`src/rtl/uevc_pkg.sv`:
```
// Shared definitions for the microprogram sequencer: mode and condition codes,
// sequencer states, flag positions and the branch-condition evaluator.
package uevc_pkg;

    localparam int UA_W = 10;

    localparam logic [2:0] UM_NEXT   = 3'b000;
    localparam logic [2:0] UM_JUMP   = 3'b001;
    localparam logic [2:0] UM_BRANCH = 3'b010;
    localparam logic [2:0] UM_DECODE = 3'b011;
    localparam logic [2:0] UM_CALL   = 3'b100;
    localparam logic [2:0] UM_RETURN = 3'b101;

    localparam logic [3:0] CC_ALWAYS = 4'd0;
    localparam logic [3:0] CC_N      = 4'd1;
    localparam logic [3:0] CC_Z      = 4'd2;
    localparam logic [3:0] CC_V      = 4'd3;
    localparam logic [3:0] CC_C      = 4'd4;
    localparam logic [3:0] CC_NN     = 4'd5;
    localparam logic [3:0] CC_NZ     = 4'd6;
    localparam logic [3:0] CC_NV     = 4'd7;
    localparam logic [3:0] CC_NC     = 4'd8;
    localparam logic [3:0] CC_LT     = 4'd9;
    localparam logic [3:0] CC_LE     = 4'd10;

    // FLAGS_IN is packed as {N,Z,V,C}
    localparam int FLAG_N = 3;
    localparam int FLAG_Z = 2;
    localparam int FLAG_V = 1;
    localparam int FLAG_C = 0;

    typedef enum logic [1:0] {
        ST_BOOT = 2'd0,
        ST_RUN  = 2'd1,
        ST_WAIT = 2'd2
    } state_t;

    function automatic logic eval_cond(input logic [3:0] sel, input logic [3:0] flags);
        logic n, z, v, c, res;
        n = flags[FLAG_N];
        z = flags[FLAG_Z];
        v = flags[FLAG_V];
        c = flags[FLAG_C];
        case (sel)
            CC_ALWAYS: res = 1'b1;
            CC_N:      res = n;
            CC_Z:      res = z;
            CC_V:      res = v;
            CC_C:      res = c;
            CC_NN:     res = !n;
            CC_NZ:     res = !z;
            CC_NV:     res = !v;
            CC_NC:     res = !c;
            CC_LT:     res = n ^ v;
            CC_LE:     res = z | (n ^ v);
            default:   res = 1'b0;
        endcase
        return res;
    endfunction

endpackage

```
`src/rtl/micro_sequencer_if.sv`:
```
// MIR/datapath-facing bundle of the sequencer: microinstruction fields and
// flags in, control-store address and status out.
interface micro_sequencer_if;
    import uevc_pkg::*;

    logic [6:0]      Type_IN;
    logic [UA_W-1:0] DAdd_IN;
    logic            MR_IN;
    logic            MW_IN;
    logic [3:0]      FLAGS_IN;
    logic [7:0]      OP_IN;
    logic            MEM_RDY;
    logic [UA_W-1:0] CSAI;
    logic [UA_W-1:0] UPC;
    logic            MEM_REQ;
    logic            STALL;
    logic            ERR;

    modport master (
        output Type_IN, DAdd_IN, MR_IN, MW_IN, FLAGS_IN, OP_IN, MEM_RDY,
        input  CSAI, UPC, MEM_REQ, STALL, ERR
    );

    modport slave (
        input  Type_IN, DAdd_IN, MR_IN, MW_IN, FLAGS_IN, OP_IN, MEM_RDY,
        output CSAI, UPC, MEM_REQ, STALL, ERR
    );

endinterface

```
`src/rtl/micro_stack.sv`:
```
// Micro-return LIFO: drops pushes when full, reads back zero when empty.
module micro_stack
    import uevc_pkg::*;
#(
    parameter int STACK_DEPTH = 4
) (
    input  logic            clk,
    input  logic            rst_n,
    input  logic            push,
    input  logic            pop,
    input  logic [UA_W-1:0] push_data,
    output logic [UA_W-1:0] top,
    output logic            full,
    output logic            empty
);

    localparam int SP_W  = $clog2(STACK_DEPTH + 1);
    localparam int IDX_W = $clog2(STACK_DEPTH);

    logic [UA_W-1:0]  mem [STACK_DEPTH];
    logic [SP_W-1:0]  sp;
    logic [IDX_W-1:0] wr_idx;
    logic [IDX_W-1:0] top_idx;

    assign full    = (sp == SP_W'(STACK_DEPTH));
    assign empty   = (sp == '0);
    assign wr_idx  = IDX_W'(sp);
    assign top_idx = IDX_W'(sp - 1'b1);
    assign top     = empty ? '0 : mem[top_idx];

    always_ff @(posedge clk or negedge rst_n) begin
        if (!rst_n) begin
            sp <= '0;
        end else if (push && !full) begin
            sp <= sp + 1'b1;
        end else if (pop && !empty) begin
            sp <= sp - 1'b1;
        end
    end

    // Entries are only meaningful below sp, so storage needs no reset.
    always_ff @(posedge clk) begin
        if (push && !full) begin
            mem[wr_idx] <= push_data;
        end
    end

endmodule

```
`src/rtl/micro_sequencer.sv`:
```
// Next-address controller: selects CSAI from the MIR mode/condition, holds the
// sequence during memory cycles, and traps on stack misuse or memory timeout.
module micro_sequencer
    import uevc_pkg::*;
#(
    parameter int              STACK_DEPTH = 4,
    parameter int              WAIT_LIMIT  = 15,
    parameter logic [UA_W-1:0] FAULT_VEC   = 10'h3F0
) (
    input logic               CLK,
    input logic               RST_N,
    micro_sequencer_if.slave  bus
);

    localparam int CNT_W = $clog2(WAIT_LIMIT + 1);

    state_t          state, next_state;
    logic [UA_W-1:0] upc;
    logic [CNT_W-1:0] wait_cnt, wait_cnt_next;
    logic            err, err_set;

    logic [UA_W-1:0] csai;
    logic [UA_W-1:0] upc_inc;
    logic [UA_W-1:0] target;
    logic [2:0]      mode;
    logic            mem_req, stall;
    logic            push, pop, want_push, want_pop;
    logic [UA_W-1:0] stk_top;
    logic            stk_full, stk_empty;

    micro_stack #(.STACK_DEPTH(STACK_DEPTH)) u_stack (
        .clk       (CLK),
        .rst_n     (RST_N),
        .push      (push),
        .pop       (pop),
        .push_data (upc_inc),
        .top       (stk_top),
        .full      (stk_full),
        .empty     (stk_empty)
    );

    assign mode    = bus.Type_IN[6:4];
    assign upc_inc = upc + UA_W'(1);

    // Target address if this cycle advances; 110/111 fall through to NEXT.
    always_comb begin
        target    = upc_inc;
        want_push = 1'b0;
        want_pop  = 1'b0;
        case (mode)
            UM_JUMP:   target = bus.DAdd_IN;
            UM_BRANCH: target = eval_cond(bus.Type_IN[3:0], bus.FLAGS_IN) ? bus.DAdd_IN : upc_inc;
            UM_DECODE: target = {1'b1, bus.OP_IN, 1'b0};
            UM_CALL: begin
                target    = bus.DAdd_IN;
                want_push = 1'b1;
            end
            UM_RETURN: begin
                target   = stk_top;
                want_pop = 1'b1;
            end
            default:   target = upc_inc;
        endcase
    end

    always_comb begin
        next_state    = state;
        csai          = '0;
        mem_req       = 1'b0;
        stall         = 1'b0;
        push          = 1'b0;
        pop           = 1'b0;
        err_set       = 1'b0;
        wait_cnt_next = wait_cnt;
        case (state)
            ST_RUN, ST_WAIT: begin
                mem_req = bus.MR_IN | bus.MW_IN;
                if (mem_req && !bus.MEM_RDY) begin
                    if (wait_cnt == CNT_W'(WAIT_LIMIT)) begin
                        csai          = FAULT_VEC;
                        err_set       = 1'b1;
                        wait_cnt_next = '0;
                        next_state    = ST_RUN;
                    end else begin
                        csai          = upc;
                        stall         = 1'b1;
                        wait_cnt_next = CNT_W'(wait_cnt + 1'b1);
                        next_state    = ST_WAIT;
                    end
                end else begin
                    csai          = target;
                    push          = want_push;
                    pop           = want_pop;
                    err_set       = (want_push && stk_full) || (want_pop && stk_empty);
                    wait_cnt_next = '0;
                    next_state    = ST_RUN;
                end
            end
            default: begin
                csai          = '0;
                wait_cnt_next = '0;
                next_state    = ST_RUN;
            end
        endcase
    end

    always_ff @(posedge CLK or negedge RST_N) begin
        if (!RST_N) begin
            state    <= ST_BOOT;
            upc      <= '0;
            wait_cnt <= '0;
            err      <= 1'b0;
        end else begin
            state    <= next_state;
            upc      <= csai;
            wait_cnt <= wait_cnt_next;
            err      <= err | err_set;
        end
    end

    assign bus.CSAI    = csai;
    assign bus.UPC     = upc;
    assign bus.MEM_REQ = mem_req;
    assign bus.STALL   = stall;
    assign bus.ERR     = err;

endmodule

```
`src/flat_wrapper.sv`:
```
// flat-port wrapper written by rule: the top's interface ports become plain ports
module micro_sequencer_flat import uevc_pkg::*;
#(
    parameter int              STACK_DEPTH = 4,
    parameter int              WAIT_LIMIT  = 15,
    parameter logic [UA_W-1:0] FAULT_VEC   = 10'h3F0
)
  (CLK, RST_N, bus_Type_IN, bus_DAdd_IN, bus_MR_IN, bus_MW_IN, bus_FLAGS_IN, bus_OP_IN, bus_MEM_RDY, bus_CSAI, bus_UPC, bus_MEM_REQ, bus_STALL, bus_ERR);
  micro_sequencer_if bus_i ();
  input logic CLK;
  input logic RST_N;
  input wire logic [$bits(bus_i.Type_IN)-1:0] bus_Type_IN;
  input wire logic [$bits(bus_i.DAdd_IN)-1:0] bus_DAdd_IN;
  input wire logic [$bits(bus_i.MR_IN)-1:0] bus_MR_IN;
  input wire logic [$bits(bus_i.MW_IN)-1:0] bus_MW_IN;
  input wire logic [$bits(bus_i.FLAGS_IN)-1:0] bus_FLAGS_IN;
  input wire logic [$bits(bus_i.OP_IN)-1:0] bus_OP_IN;
  input wire logic [$bits(bus_i.MEM_RDY)-1:0] bus_MEM_RDY;
  output wire logic [$bits(bus_i.CSAI)-1:0] bus_CSAI;
  output wire logic [$bits(bus_i.UPC)-1:0] bus_UPC;
  output wire logic [$bits(bus_i.MEM_REQ)-1:0] bus_MEM_REQ;
  output wire logic [$bits(bus_i.STALL)-1:0] bus_STALL;
  output wire logic [$bits(bus_i.ERR)-1:0] bus_ERR;
  assign bus_i.Type_IN = bus_Type_IN;
  assign bus_i.DAdd_IN = bus_DAdd_IN;
  assign bus_i.MR_IN = bus_MR_IN;
  assign bus_i.MW_IN = bus_MW_IN;
  assign bus_i.FLAGS_IN = bus_FLAGS_IN;
  assign bus_i.OP_IN = bus_OP_IN;
  assign bus_i.MEM_RDY = bus_MEM_RDY;
  assign bus_CSAI = bus_i.CSAI;
  assign bus_UPC = bus_i.UPC;
  assign bus_MEM_REQ = bus_i.MEM_REQ;
  assign bus_STALL = bus_i.STALL;
  assign bus_ERR = bus_i.ERR;
  micro_sequencer #(.STACK_DEPTH(STACK_DEPTH), .WAIT_LIMIT(WAIT_LIMIT), .FAULT_VEC(FAULT_VEC)) u_core (.CLK(CLK), .RST_N(RST_N), .bus(bus_i));
endmodule
```
`config.mk`:
```
export PLATFORM = ihp-sg13g2
export DESIGN_NAME = micro_sequencer_flat
export DESIGN_NICKNAME = d
export VERILOG_FILES = /design/src/rtl/uevc_pkg.sv /design/src/rtl/micro_sequencer_if.sv /design/src/rtl/micro_stack.sv /design/src/rtl/micro_sequencer.sv /design/src/flat_wrapper.sv
export SDC_FILE = /design/constraint.sdc
export NUM_CORES = 1
export LEC_CHECK = 0
export BUFFER_PORTS_ARGS = -buffer_cell sg13g2_buf_2
export CAP_MARGIN = 20
export CORE_UTILIZATION = 61
export DETAILED_ROUTE_END_ITERATION = 8
export PLACE_DENSITY = 0.88
export SKIP_LAST_GASP = 1
export SYNTH_ARGS = -nofsm -noshare
export SYNTH_HDL_FRONTEND = slang
export SYNTH_HIERARCHICAL = 1
export SYNTH_SLANG_ARGS = --single-unit
export TNS_END_PERCENT = 50
```
`constraint.sdc`:
```
create_clock -name CLK -period 4.6 [get_ports CLK]
set_clock_uncertainty 0.05 [all_clocks]
set_input_delay 0.92 -clock CLK [delete_from_list [all_inputs] [get_ports CLK]]
set_output_delay 0.92 -clock CLK [all_outputs]
set_load 0.01 [all_outputs]
```
# After elaboration in Yosys (flattened, before gate mapping)
# Memories as Yosys holds them, arrays and structs flattened.
# Cells that the tools add are included.
# word_totals
regBits,20
ramBits,40
output_inout_bits,23
n_memories,1
# memory_table
name,depth,word_bits,rd,rd_clocked_by_memory_dff,wr,line,rtl
u_core.u_stack.mem,4,10,1,0,1,micro_stack.sv:20,logic [UA_W-1:0] mem [STACK_DEPTH];
# classes
add_sub_neg,4
n_eq_ne,19
muxes,31
bitwise_logic,4
n_reduce_logical,18
# op_table
operator,n
$mux W10,5
$pmux W10 S4,1
$eq A4 B3 Y1 const B,4
$eq A4 B4 Y1 const B,4
$mux W1,16
$mux W4,3
$pmux W1 S11,1
$add A10 B1 Y10 const B,1
$eq A3 B3 Y1 const B,3
$eq A4 B2 Y1 const B,2
$logic_not A1 Y1,7
$eq A3 B2 Y1 const B,2
$mux W2,3
$mux W3,2
$logic_and A1 B1 Y1,5
$add A4 B1 Y4 const B,1
$eq A4 B1 Y1 const B,1
$logic_not A4 Y1,1
$reduce_or A2 Y1,2
$add A3 B1 Y3 const B,1
$eq A3 B1 Y1 const B,1
$logic_not A3 Y1,1
$or A1 B1 Y1,3
$sub A3 B1 Y3 const B,1
other kinds (5),5

# Logic depth before layout (Yosys ltp)
# Gate-level depths: netlist of run 1.
# depth
ltp_word,8
mapped_depth,9
ltp_nobuf,8

# By module
# Netlist of run 1, hierarchy kept.
# by_module_without_submodules
mod,instances,cells_per_inst,area_per_inst_um2,seq_area_each_um2
micro_stack,1,163,3668.7,2106.5
micro_sequencer,1,174,2349.2,832.8

# Worst setup path before layout of run 1
# OpenSTA, ideal clock, no wires.
# synth_path
kind,input to output
start,in bus_Type_IN[0]
end,out bus_CSAI[3]
arrival_time_ns,1.851
slack_ns,1.779
cell_stages,8
path_buffers,1
cell_sequence,nor2b_1 -> o21ai_1 -> a221oi_1 -> a22oi_1 -> a221oi_1 -> buf_2 -> a221oi_1 -> nor3_1
# synth_via
elab_chain_cells,7
word_cells_on_any_way,17
classes_between,eq/ne: 10; mux: 6; reduce/logical: 1
# synth_lines
element,line,rtl
from (decl),flat_wrapper.sv:12,input wire logic [$bits(bus_i.Type_IN)-1:0] bus_Type_IN;
"$eq A4 B4 Y1, or another cell as far along",uevc_pkg.sv:44,case (sel)
$pmux W1 S11 (*),uevc_pkg.sv:44,
$mux W1 (*),micro_sequencer.sv:50,case (mode)
$mux W10 (*),micro_sequencer.sv:52,"UM_BRANCH: target = eval_cond(bus.Type_IN[3:0], bus.FLAGS_IN) ? bus.DAdd_IN : upc_inc;"
$pmux W10 S4 (*),micro_sequencer.sv:50,
$mux W10 (*),micro_sequencer.sv:78,if (mem_req && !bus.MEM_RDY) begin
$mux W10 (*),micro_sequencer.sv:75,case (state)
to (decl),flat_wrapper.sv:19,output wire logic [$bits(bus_i.CSAI)-1:0] bus_CSAI;
# Every way passes the cells marked *; elsewhere a longest branch is shown, timed or not. The select of a mux whose other input is x is not followed.

# Final worst setup path of run 1
# Ends and elaborated chain as after synthesis.

==> results of run 1 <==
Yosys cell counts:
library cell  number
xnor2_1            8
nand2b_1          17
and4_1             1
and2_1             3
nand3_1           18
or2_1              9
a22oi_1           12
mux2_2             1
buf_2              6
o21ai_1           26
a221oi_1          18
nor2_1            22
a21oi_1           17
a21o_1             3
buf_1              8
nor3_1             5
xor2_1             8
nor2b_2            1
buf_4              4
inv_1             12
mux2_1            41
nor2b_1            3
nand4_1            6
tiehi              1
inv_2              1
nor3_2             3
dfrbpq_1          60
nand2_1           19
buf_8              2
or4_1              1
and3_1             1
critical path, delay by kind of cell:
kind	cells	cell delay, ps
AOI/OAI and AO/OA	5	1080
buffers and inverters	2	210
and+or+nand+nor	2	260
per-layer routing:
layer	GRT usage	vias up	part of all wire
Metal1	-	1449	-
Metal2	0.2576	1293	0.54
Metal3	0.1364	134	0.40
Metal4	0.002868	4	0.060
Metal5	0	-	0.0010
path summary, 6_finish.rpt:
kind,end,cells past startpoint
setup / recovery,bus_CSAI[3],9
max in group asynchronous,u_core/state[0],3
setup reg to reg,u_core/u_stack/mem[2][1],9
hold / removal,u_core/wait_cnt[0],1
min in group asynchronous,u_core/bus.UPC[4],1
hold reg to reg,u_core/wait_cnt[0],1
layout make-up:
class	count	area share
tie	40	0.04039
sequential	60	0.4090
clock inverter	4	0.003030
inverter	13	0.01010
timing repair buffer	81	0.09594
clock buffer	17	0.05453
multi-input combinational	243	0.3870
cells in the final DEF, fill, tap and decap left out, drive strengths merged:
cell type	count
a21o	3
a21oi	17
a221oi	18
a22oi	12
and2	3
and3	1
and4	1
buf	98
dfrbpq	60
inv	17
mux2	42
nand2	19
nand2b	17
nand3	18
nand4	6
nor2	22
nor2b	4
nor3	8
o21ai	26
or2	9
or4	1
tiehi	40
xnor2	8
xor2	8
where the power goes:
part           switching (mW)  total [mW]  internal (mW)
sequential             0.0744        1.01          0.933
clock                   0.150       0.414          0.264
combinational           0.226       0.419          0.193
flip-flops by register name (all words and copies together), names as in the netlist:
register	flops
u_core/u_stack/mem	40
u_core/bus.UPC	10
u_core/wait_cnt	4
u_core/u_stack/sp	3
u_core/state	2
u_core/bus.ERR	1
cells by family (layout without fill, tap and decap cells):
kind of cell,Yosys count,after routing,share of synthesized area
buf+inv,33,115,0.04824
simple gates,109,109,0.1604
other cells,1,40,0.001206
compound gates,76,76,0.1362
mux,42,42,0.1269
xor+xnor,16,16,0.03859
flops,60,60,0.4884
stage by stage:
stage               power [mW]  utilization
floorplan                1.285            -
global placement         1.409       0.7249
detailed placement       1.428       0.7249
CTS                      1.848       0.7691
global route             1.934       0.7691
finish                   1.841       0.7691
==> impl_metrics.json, run 1 <==
{
  "cts_setup_buffers": 0,
  "leakage_nw": 184.9,
  "drive_above_1_share": 0.1725,
  "tap-cell-count": 0,
  "clock.fmax_ghz": 0.2911,
  "post_dp_cell_area_sq_um": 6773,
  "syn_inst": 337,
  "wl_metal4_um": 726,
  "irDropWorstVdd_mv": 2.174,
  "worst_ep_arrival_time_ps": 2460,
  "stdcell_count": 458,
  "grt_pass1_wl_um": 18850,
  "fin_ws_ps": 1165,
  "synth_area_sq_um": 6018,
  "seq_area_frac_synth": 0.4884,
  "r2r_start": "u_core/state[0]",
  "core-area_sq_um": 9344,
  "period_needed_ps": 3435,
  "totalNegativeSetupSlack_ps": 0,
  "syn_area_per_cell_sq_um": 17.86,
  "post-route-period-util": 0.7467,
  "insertedDiodeCount": 0,
  "n_fill_cell": 382,
  "ant_nets": 0,
  "area_delta_synth_final_pct": 19.42,
  "dr_total_vias": 2880,
  "setup_viol": 0,
  "numPortBuffers": 56,
  "cpPeakStageDelay_ps": 500,
  "worstSetupStartpointType": "input pin",
  "grt_max_degree": 17,
  "cts.path.max_buffers": 2,
  "worst-r2r-setup-slack_ps": 2570,
  "metal3WireLength_um": 4794,
  "root_buffer": "buf_4",
  "violations": "max-fanout violations",
  "cap_violations": 0,
  "hold_buffers": 0,
  "slew-limit-headroom": 0.7848,
  "hpwl_um": 9189,
  "tightest_slew_ps": 539.6,
  "cts.sinks": 60,
  "grt_use_total": 0.09551,
  "first_global_vias": 2851,
  "hold_slack_ps": 258.4,
  "wl_per_cell_um": 26.24,
  "route.final.wire_length_um": 12020,
  "htree_levels": 4,
  "worstSetupPathType": "in -> out",
  "power_density_nw_per_um2": 256.1,
  "via_per_inst": 6.288,
  "status": "complete, but fails checks",
  "hold_violations": 0,
  "fin_area_sq_um": 7187,
  "drtIter0Drc": 242,
  "cts_tree": "built",
  "synth_cell_types": 31,
  "insertion_delay_ps": 330,
  "synthTopCellsByArea": "dfrbpq_1 (49%), mux2_1 (12%), a221oi_1 (4.3%), o21ai_1 (3.9%), nand3_1 (2.7%)",
  "critPathLaunch": "bus_Type_IN[0]",
  "yosysWarningCount": 5,
  "regArea_sq_um": 2939,
  "synth_top_area_cell": "dfrbpq_1",
  "drc_errors": 0,
  "cts_buffers": 17,
  "antenna_found_initial": 0,
  "die-area_sq_um": 18040,
  "worst_hold_startpoint": "u_core/wait_cnt[0]",
  "wl_metal2_um": 6484,
  "preCtsSetupSlack_ps": 1207,
  "dp_cells": 437,
  "min_path_type": "reg -> reg",
  "drv_slew": 0,
  "required_ps": 3630,
  "nNetsFinal": 490,
  "multi_input_area_sq_um": 2781,
  "yosys_register_bits": 60,
  "gp_congestion": 0.5289,
  "initial_utilization": 0.6441,
  "detail_route.first_pass.iterations": 5,
  "netlist.area_leader.share": 0.4884,
  "rows": 25,
  "cts.repair.resized": 0,
  "cp_cell_sequence": "buf_2 > nor2b_1 > o21ai_1 > a221oi_1 > a22oi_1 > a221oi_1 > a221oi_1 > nor3_1 > buf_2",
  "crit_top_cell": "a221oi_1",
  "fp.dieW_um": 134.3,
  "drv_fanout": 1,
  "endpoint_kind": "primary output",
  "gr-total-overflow": 0,
  "critPathMaxFanout": 8,
  "cpMaxStageDelayCell": "a221oi_1",
  "io_pins": 57,
  "clk_pin_slew_ps": 30,
  "fp.dieH_um": 134.3,
  "rsz0062_at_grt": "no"
}
Note: power is estimated with default switching activity, not from simulation.
==> run 2: changes to the inputs <==
ABC_AREA = 1   (was unset)
CORE_UTILIZATION = 57   (was 61)
PLACE_DENSITY = 0.83   (was 0.88)
clock period = 3.4 ns   (was 4.6 ns; I/O delays follow)
==> run 2 against run 1 <==
Compared with the run above: the run still ends with max-fanout violations unresolved; synthesized cell count is 23% higher; non-clock buffer count is 3 lower; global-route usage is 0.33 points lower; largest power group unchanged.
==> impl_metrics.json, run 2 <==
{
  "clk_pin_slew_ps": 30,
  "wl_per_cell_um": 22.12,
  "area_delta_synth_final_pct": 20.52,
  "nNetsFinal": 569,
  "min_path_type": "reg -> reg",
  "post_dp_cell_area_sq_um": 6695,
  "rows": 26,
  "ys.flop_type": "dfrbpq_1",
  "period_needed_ps": 2569,
  "synth_area_sq_um": 5899,
  "crit_top_cell": "nand2_1",
  "p_int_mw": 1.761,
  "fp.dieW_um": 136.7,
  "setup_viol": 0,
  "tightest_slew_ps": 572.2,
  "p_clk_frac": 0.237,
  "worst_ep_arrival_time_ps": 1840,
  "slew-limit-headroom": 0.7718,
  "cap_violations": 0,
  "worstSetupPathType": "in -> out",
  "htree_levels": 4,
  "leakage_nw": 218.5,
  "via_per_inst": 5.881,
  "drv_slew": 0,
  "swShare": 0.2534,
  "worstReg2RegEnd": "u_core/u_stack/mem[3][6]",
  "grt_use_total": 0.09222,
  "first_global_vias": 3105,
  "syn_area_per_cell_sq_um": 14.25,
  "numPortBuffers": 56,
  "cpMaxStageDelayCell": "buf_1",
  "hold_slack_ps": 241.3,
  "die-area_sq_um": 18690,
  "drive_above_1_share": 0.1620,
  "synthTopCellsByArea": "dfrbpq_1 (50%), nand2_1 (14%), o21ai_1 (7.7%), a22oi_1 (5.5%), inv_1 (4.3%)",
  "netlist.area_leader.share": 0.4984,
  "synth_cell_types": 23,
  "status": "complete, but fails checks",
  "violations": "max-fanout violations",
  "dr_total_vias": 3158,
  "endpoint_kind": "primary output",
  "rsz0062_at_grt": "no",
  "reg2regPathDepth": 9,
  "synthTopCellsByCount": "nand2_1 (111), dfrbpq_1 (60), o21ai_1 (50)",
  "antenna_found_initial": 0,
  "initial_utilization": 0.5926,
  "grt_pass1_wl_um": 18850,
  "root_buffer": "buf_4",
  "path_delay_family": "simple AND/OR/NAND/NOR gates",
  "power_frac_seq": 0.556,
  "cts_tree": "built",
  "totalNegativeSetupSlack_ps": 0,
  "cts_setup_buffers": 0,
  "combPwrFrac": 0.207,
  "cts.repair.resized": 0,
  "drtIter0Drc": 249,
  "synth_top_area_cell": "dfrbpq_1",
  "core-area_sq_um": 9954,
  "insertion_delay_ps": 330,
  "gp_congestion": 0.5238,
  "clock.fmax_ghz": 0.3892,
  "detail_route.first_pass.iterations": 5,
  "cts.sinks": 60,
  "fp.dieH_um": 136.7,
  "insertedDiodeCount": 0,
  "io_pins": 57,
  "gr-total-overflow": 0,
  "hold_buffers": 0,
  "drc_errors": 0,
  "drv_fanout": 1,
  "worstSetupStartpointType": "input pin",
  "seq_area_frac_synth": 0.4984,
  "fin_area_sq_um": 7109,
  "yosysMostFrequentCell": "nand2_1",
  "cp_cell_sequence": "buf_2 > inv_1 > nand3_1 > inv_1 > nor2_1 > nand2_1 > nand2_1 > nand3_1 > nand2b_1 > buf_1 > nand2_1 > nand3_1 > nand2_1 > nand2_1 > buf_2",
  "syn_inst": 414,
  "layout_common_cells": "nand2_1 (111), dfrbpq_1 (60), buf_2 (56)",
  "r2r_start": "u_core/state[1]",
  "hold_violations": 0,
  "hold_end": "u_core/u_stack/mem[1][0]",
  "regMostFlops": "u_core/u_stack/mem",
  "yosys_register_bits": 60,
  "cts_buffers": 17,
  "hpwl_um": 9270,
  "critPathMaxFanout": 8,
  "final_common_cell": "nand2_1",
  "grt_max_degree": 17,
  "timing.critical_path.buf_inv": 5,
  "fin_util": 0.7142,
  "irDropWorstVdd_mv": 4.950,
  "hold_depth": 2,
  "route.final.wire_length_um": 11880,
  "largest_reg_flops": 40,
  "yosysWarningCount": 5,
  "post-route-period-util": 0.7556,
  "worst_hold_startpoint": "u_core/u_stack/mem[1][0]",
  "power_density_nw_per_um2": 331.9,
  "tap-cell-count": 0,
  "p_sw_uw": 597.8,
  "cts.path.max_buffers": 2,
  "worst-r2r-setup-slack_ps": 1390,
  "required_ps": 2670,
  "ant_nets": 0,
  "cpPeakStageDelay_ps": 170
}
## run 2: kinds of logic (layout without fill, tap and decap cells)
kind of cell	after synthesis	count (layout)	synth area share
other	1	40	0.001231
AND/OR/NAND/NOR	176	176	0.2360
flip-flops	60	60	0.4984
AO/OA/AOI/OAI	105	105	0.1715
buffers and inverters	63	147	0.07076
XOR/XNOR	9	9	0.02215
## run 2: power groups by stage
stage / Clock [mW] / Combinational, mW / Sequential (mW)
2_1_floorplan: 0 / 0.317 / 1.30
3_3_place_gp: 0 / 0.467 / 1.31
3_5_place_dp: 0 / 0.481 / 1.32
4_1_cts: 0.564 / 0.491 / 1.31
5_1_grt: 0.594 / 0.549 / 1.33
6_report: 0.558 / 0.489 / 1.31
## run 2: how the worst max path moves through the flow
| stage | startpoint | to | slack, ps | cells after the start |
|---|---|---|---|---|
| finish | bus_Type_IN[0] | bus_CSAI[9] | 830 | 15 |
| global route | bus_Type_IN[0] | bus_CSAI[9] | 620 | 15 |
| CTS | bus_Type_IN[0] | bus_CSAI[9] | 840 | 15 |
| detailed placement | bus_Type_IN[0] | bus_CSAI[9] | 870 | 15 |
| global placement | bus_Type_IN[0] | bus_CSAI[9] | 910 | 16 |
| floorplan | bus_MW_IN | bus_CSAI[1] | 1250 | 8 |
## run 2: metrics by stage
step	power, mW	std cells	setup WS, ps
finish	2.359	537	830.9
global route	2.471	537	620.7
CTS	2.368	537	838.5
detailed placement	1.802	516	868.8
global placement	1.779	516	911.2
floorplan	1.622	453	1251
## run 2: routing by layer
| metal | track usage | routed length [um] | up-vias |
|---|---|---|---|
| Metal1 | - | - | 1614 |
| Metal2 | 0.2408 | 6374 | 1412 |
| Metal3 | 0.1348 | 4681 | 128 |
| Metal4 | 0.006591 | 791 | 4 |
| Metal5 | 0 | 31 | - |
## run 2: final cells by class
type                            instances  area, sq um
Clock buffer                           17        391.9
Clock inverter                          4        21.77
Fill cell                             470         2845
Inverter                               48        263.1
Multi-Input combinational cell        290         2535
Sequential cell                        60         2939
Tie cell                               40        290.3
Timing Repair Buffer                   78        667.7
## run 2: worst min-delay path: stages (launching register included)
cell	delay [ps]
dfrbpq_1	180
nand2_1	40
o21ai_1	40
==> run 3: changes to the inputs <==
clock period = 2.4 ns   (was 3.4 ns; I/O delays follow)
==> run 3 against run 2 <==
Compared with the run above: the run still ends with max-fanout violations unresolved; sequential cell count unchanged; cell count grew 1.1%; die area unchanged; combinational power is 40% higher.
==> impl_metrics.json, run 3 (same netlist as run 2, synthesis figures left out) <==
{
  "path_delay_family": "simple AND/OR/NAND/NOR gates",
  "preCtsSetupSlack_ps": 261.7,
  "grt_use_total": 0.09128,
  "stdcell_count": 543,
  "clock.fmax_ghz": 0.4479,
  "drv_slew": 0,
  "tap-cell-count": 0,
  "die-area_sq_um": 18690,
  "r2r_start": "u_core/state[0]",
  "cts.path.max_buffers": 2,
  "worst_hold_startpoint": "u_core/wait_cnt[0]",
  "violations": "max-fanout violations",
  "fin_area_sq_um": 7161,
  "cpMaxStageDelayCell": "dfrbpq_2",
  "nNetsFinal": 575,
  "leakage_nw": 211.5,
  "min_path_type": "reg -> reg",
  "metal4_usage": 0.001014,
  "dp_cells": 517,
  "crit_cells": 12,
  "power_frac_seq": 0.558,
  "period_needed_ps": 2232,
  "p_total_mw": 3.332,
  "hold_end": "u_core/wait_cnt[0]",
  "fp.dieW_um": 136.7,
  "numPortBuffers": 56,
  "endpoint_kind": "primary output",
  "via_per_inst": 5.724,
  "timing.critical_path.buf_inv": 1,
  "dr_total_vias": 3108,
  "status": "complete, but fails checks",
  "largest_reg_flops": 40,
  "worstSetupPathType": "reg -> out",
  "cts_buffers": 17,
  "htree_levels": 4,
  "worst-r2r-setup-slack_ps": 650,
  "drv_fanout": 1,
  "fp.dieH_um": 136.7,
  "grt_pass1_wl_um": 18590,
  "worst_ep_arrival_time_ps": 1700,
  "power_density_nw_per_um2": 465.3,
  "gp_congestion": 0.5176,
  "fin_util": 0.7195,
  "post-route-period-util": 0.9302,
  "totalNegativeSetupSlack_ps": 0,
  "crit_top_cell": "nand2_1",
  "root_buffer": "buf_4",
  "wl_metal4_um": 631,
  "critPathMaxFanout": 4,
  "route.final.wire_length_um": 11720,
  "gr-usage-metal2": 0.2403,
  "hold_slack_ps": 237.1,
  "cts_tree": "built",
  "detail_route.first_pass.iterations": 4,
  "p_clk_frac": 0.236,
  "hpwl_um": 9106,
  "cts.sinks": 60,
  "hold_violations": 0,
  "area_delta_synth_final_pct": 21.41,
  "fin_ws_ps": 167.6,
  "slew-limit-headroom": 0.8487,
  "metal3WireLength_um": 4883,
  "drive_above_1_share": 0.1676,
  "ant_nets": 0,
  "wl_metal2_um": 6204,
  "setup_viol": 0,
  "busiest_layer": "Metal2",
  "grt_max_degree": 17,
  "grtUsagemetal3": 0.1362,
  "gr-total-overflow": 0,
  "swShare": 0.2495,
  "regMostFlops": "u_core/u_stack/mem",
  "drc_errors": 0,
  "clk_pin_slew_ps": 30,
  "final_common_cell": "nand2_1",
  "irDropWorstVdd_mv": 5.088,
  "wl_per_cell_um": 21.58,
  "post_dp_cell_area_sq_um": 6704,
  "p_int_mw": 2.500,
  "reg2regPathDepth": 8,
  "insertion_delay_ps": 330,
  "required_ps": 1870,
  "layout_common_cells": "nand2_1 (110), dfrbpq_1 (58), buf_2 (57)",
  "worstSetupStartpointType": "flop",
  "n_fill_cell": 499,
  "io_pins": 57,
  "combPwrFrac": 0.205,
  "rows": 26,
  "cpPeakStageDelay_ps": 210,
  "core-area_sq_um": 9954,
  "drtIter0Drc": 190,
  "antenna_found_initial": 0,
  "initial_utilization": 0.5926,
  "insertedDiodeCount": 0,
  "tightest_slew_ps": 379.4,
  "first_global_vias": 2999,
  "cap_violations": 0,
  "p_sw_uw": 831.3,
  "cp_cell_sequence": "nand2_2 > nor3_2 > nand3_1 > nor3_2 > nand2_1 > nand2_1 > nand2_2 > nand2_1 > nand3_1 > nand2_1 > nand2_2 > buf_2",
  "hold_depth": 1,
  "worstReg2RegEnd": "u_core/u_stack/mem[2][8]"
}
[run 3: per-layer routing]
metal / up-vias / part of all wire
Metal1: 1623 / -
Metal2: 1373 / 0.53
Metal3: 112 / 0.42
Metal4: 0 / 0.054
Metal5: - / 0
[run 3: what timing repair did]
action,CTS,global route
gates resized for setup,0,3
setup buffers,0,5
endpoints found under the setup margin,0,3
hold buffers,0,0
[run 3: power groups by stage]
stage | clock, mW | combinational [mW] | sequential [mW]
after floorplan | 0 | 0.449 | 1.85
final | 0.788 | 0.684 | 1.86
after CTS | 0.800 | 0.681 | 1.86
after global placement | 0 | 0.659 | 1.86
after detailed placement | 0 | 0.676 | 1.87
after global routing | 0.843 | 0.770 | 1.89
[run 3: area by class of cell]
| type | instances | area (sq um) | area share |
|---|---|---|---|
| Timing Repair Buffer | 84 | 713.1 | 0.09957 |
| Multi-Input combinational cell | 290 | 2538 | 0.3544 |
| Tie cell | 40 | 290.3 | 0.04054 |
| Clock buffer | 17 | 391.9 | 0.05473 |
| Clock inverter | 4 | 21.77 | 0.003040 |
| Sequential cell | 60 | 2943 | 0.4109 |
| Inverter | 48 | 263.1 | 0.03674 |
[run 3: worst max-delay path by stage]
stage | start | endpoint | slack, ps
after detailed placement | bus_Type_IN[0] | bus_CSAI[9] | 260
after floorplan | bus_MW_IN | bus_CSAI[1] | 650
after global placement | bus_Type_IN[0] | bus_CSAI[9] | 310
after global routing | u_core/bus.UPC[1] | bus_CSAI[9] | -20
after CTS | u_core/bus.UPC[1] | bus_CSAI[9] | 80
final | u_core/bus.UPC[1] | bus_CSAI[9] | 170
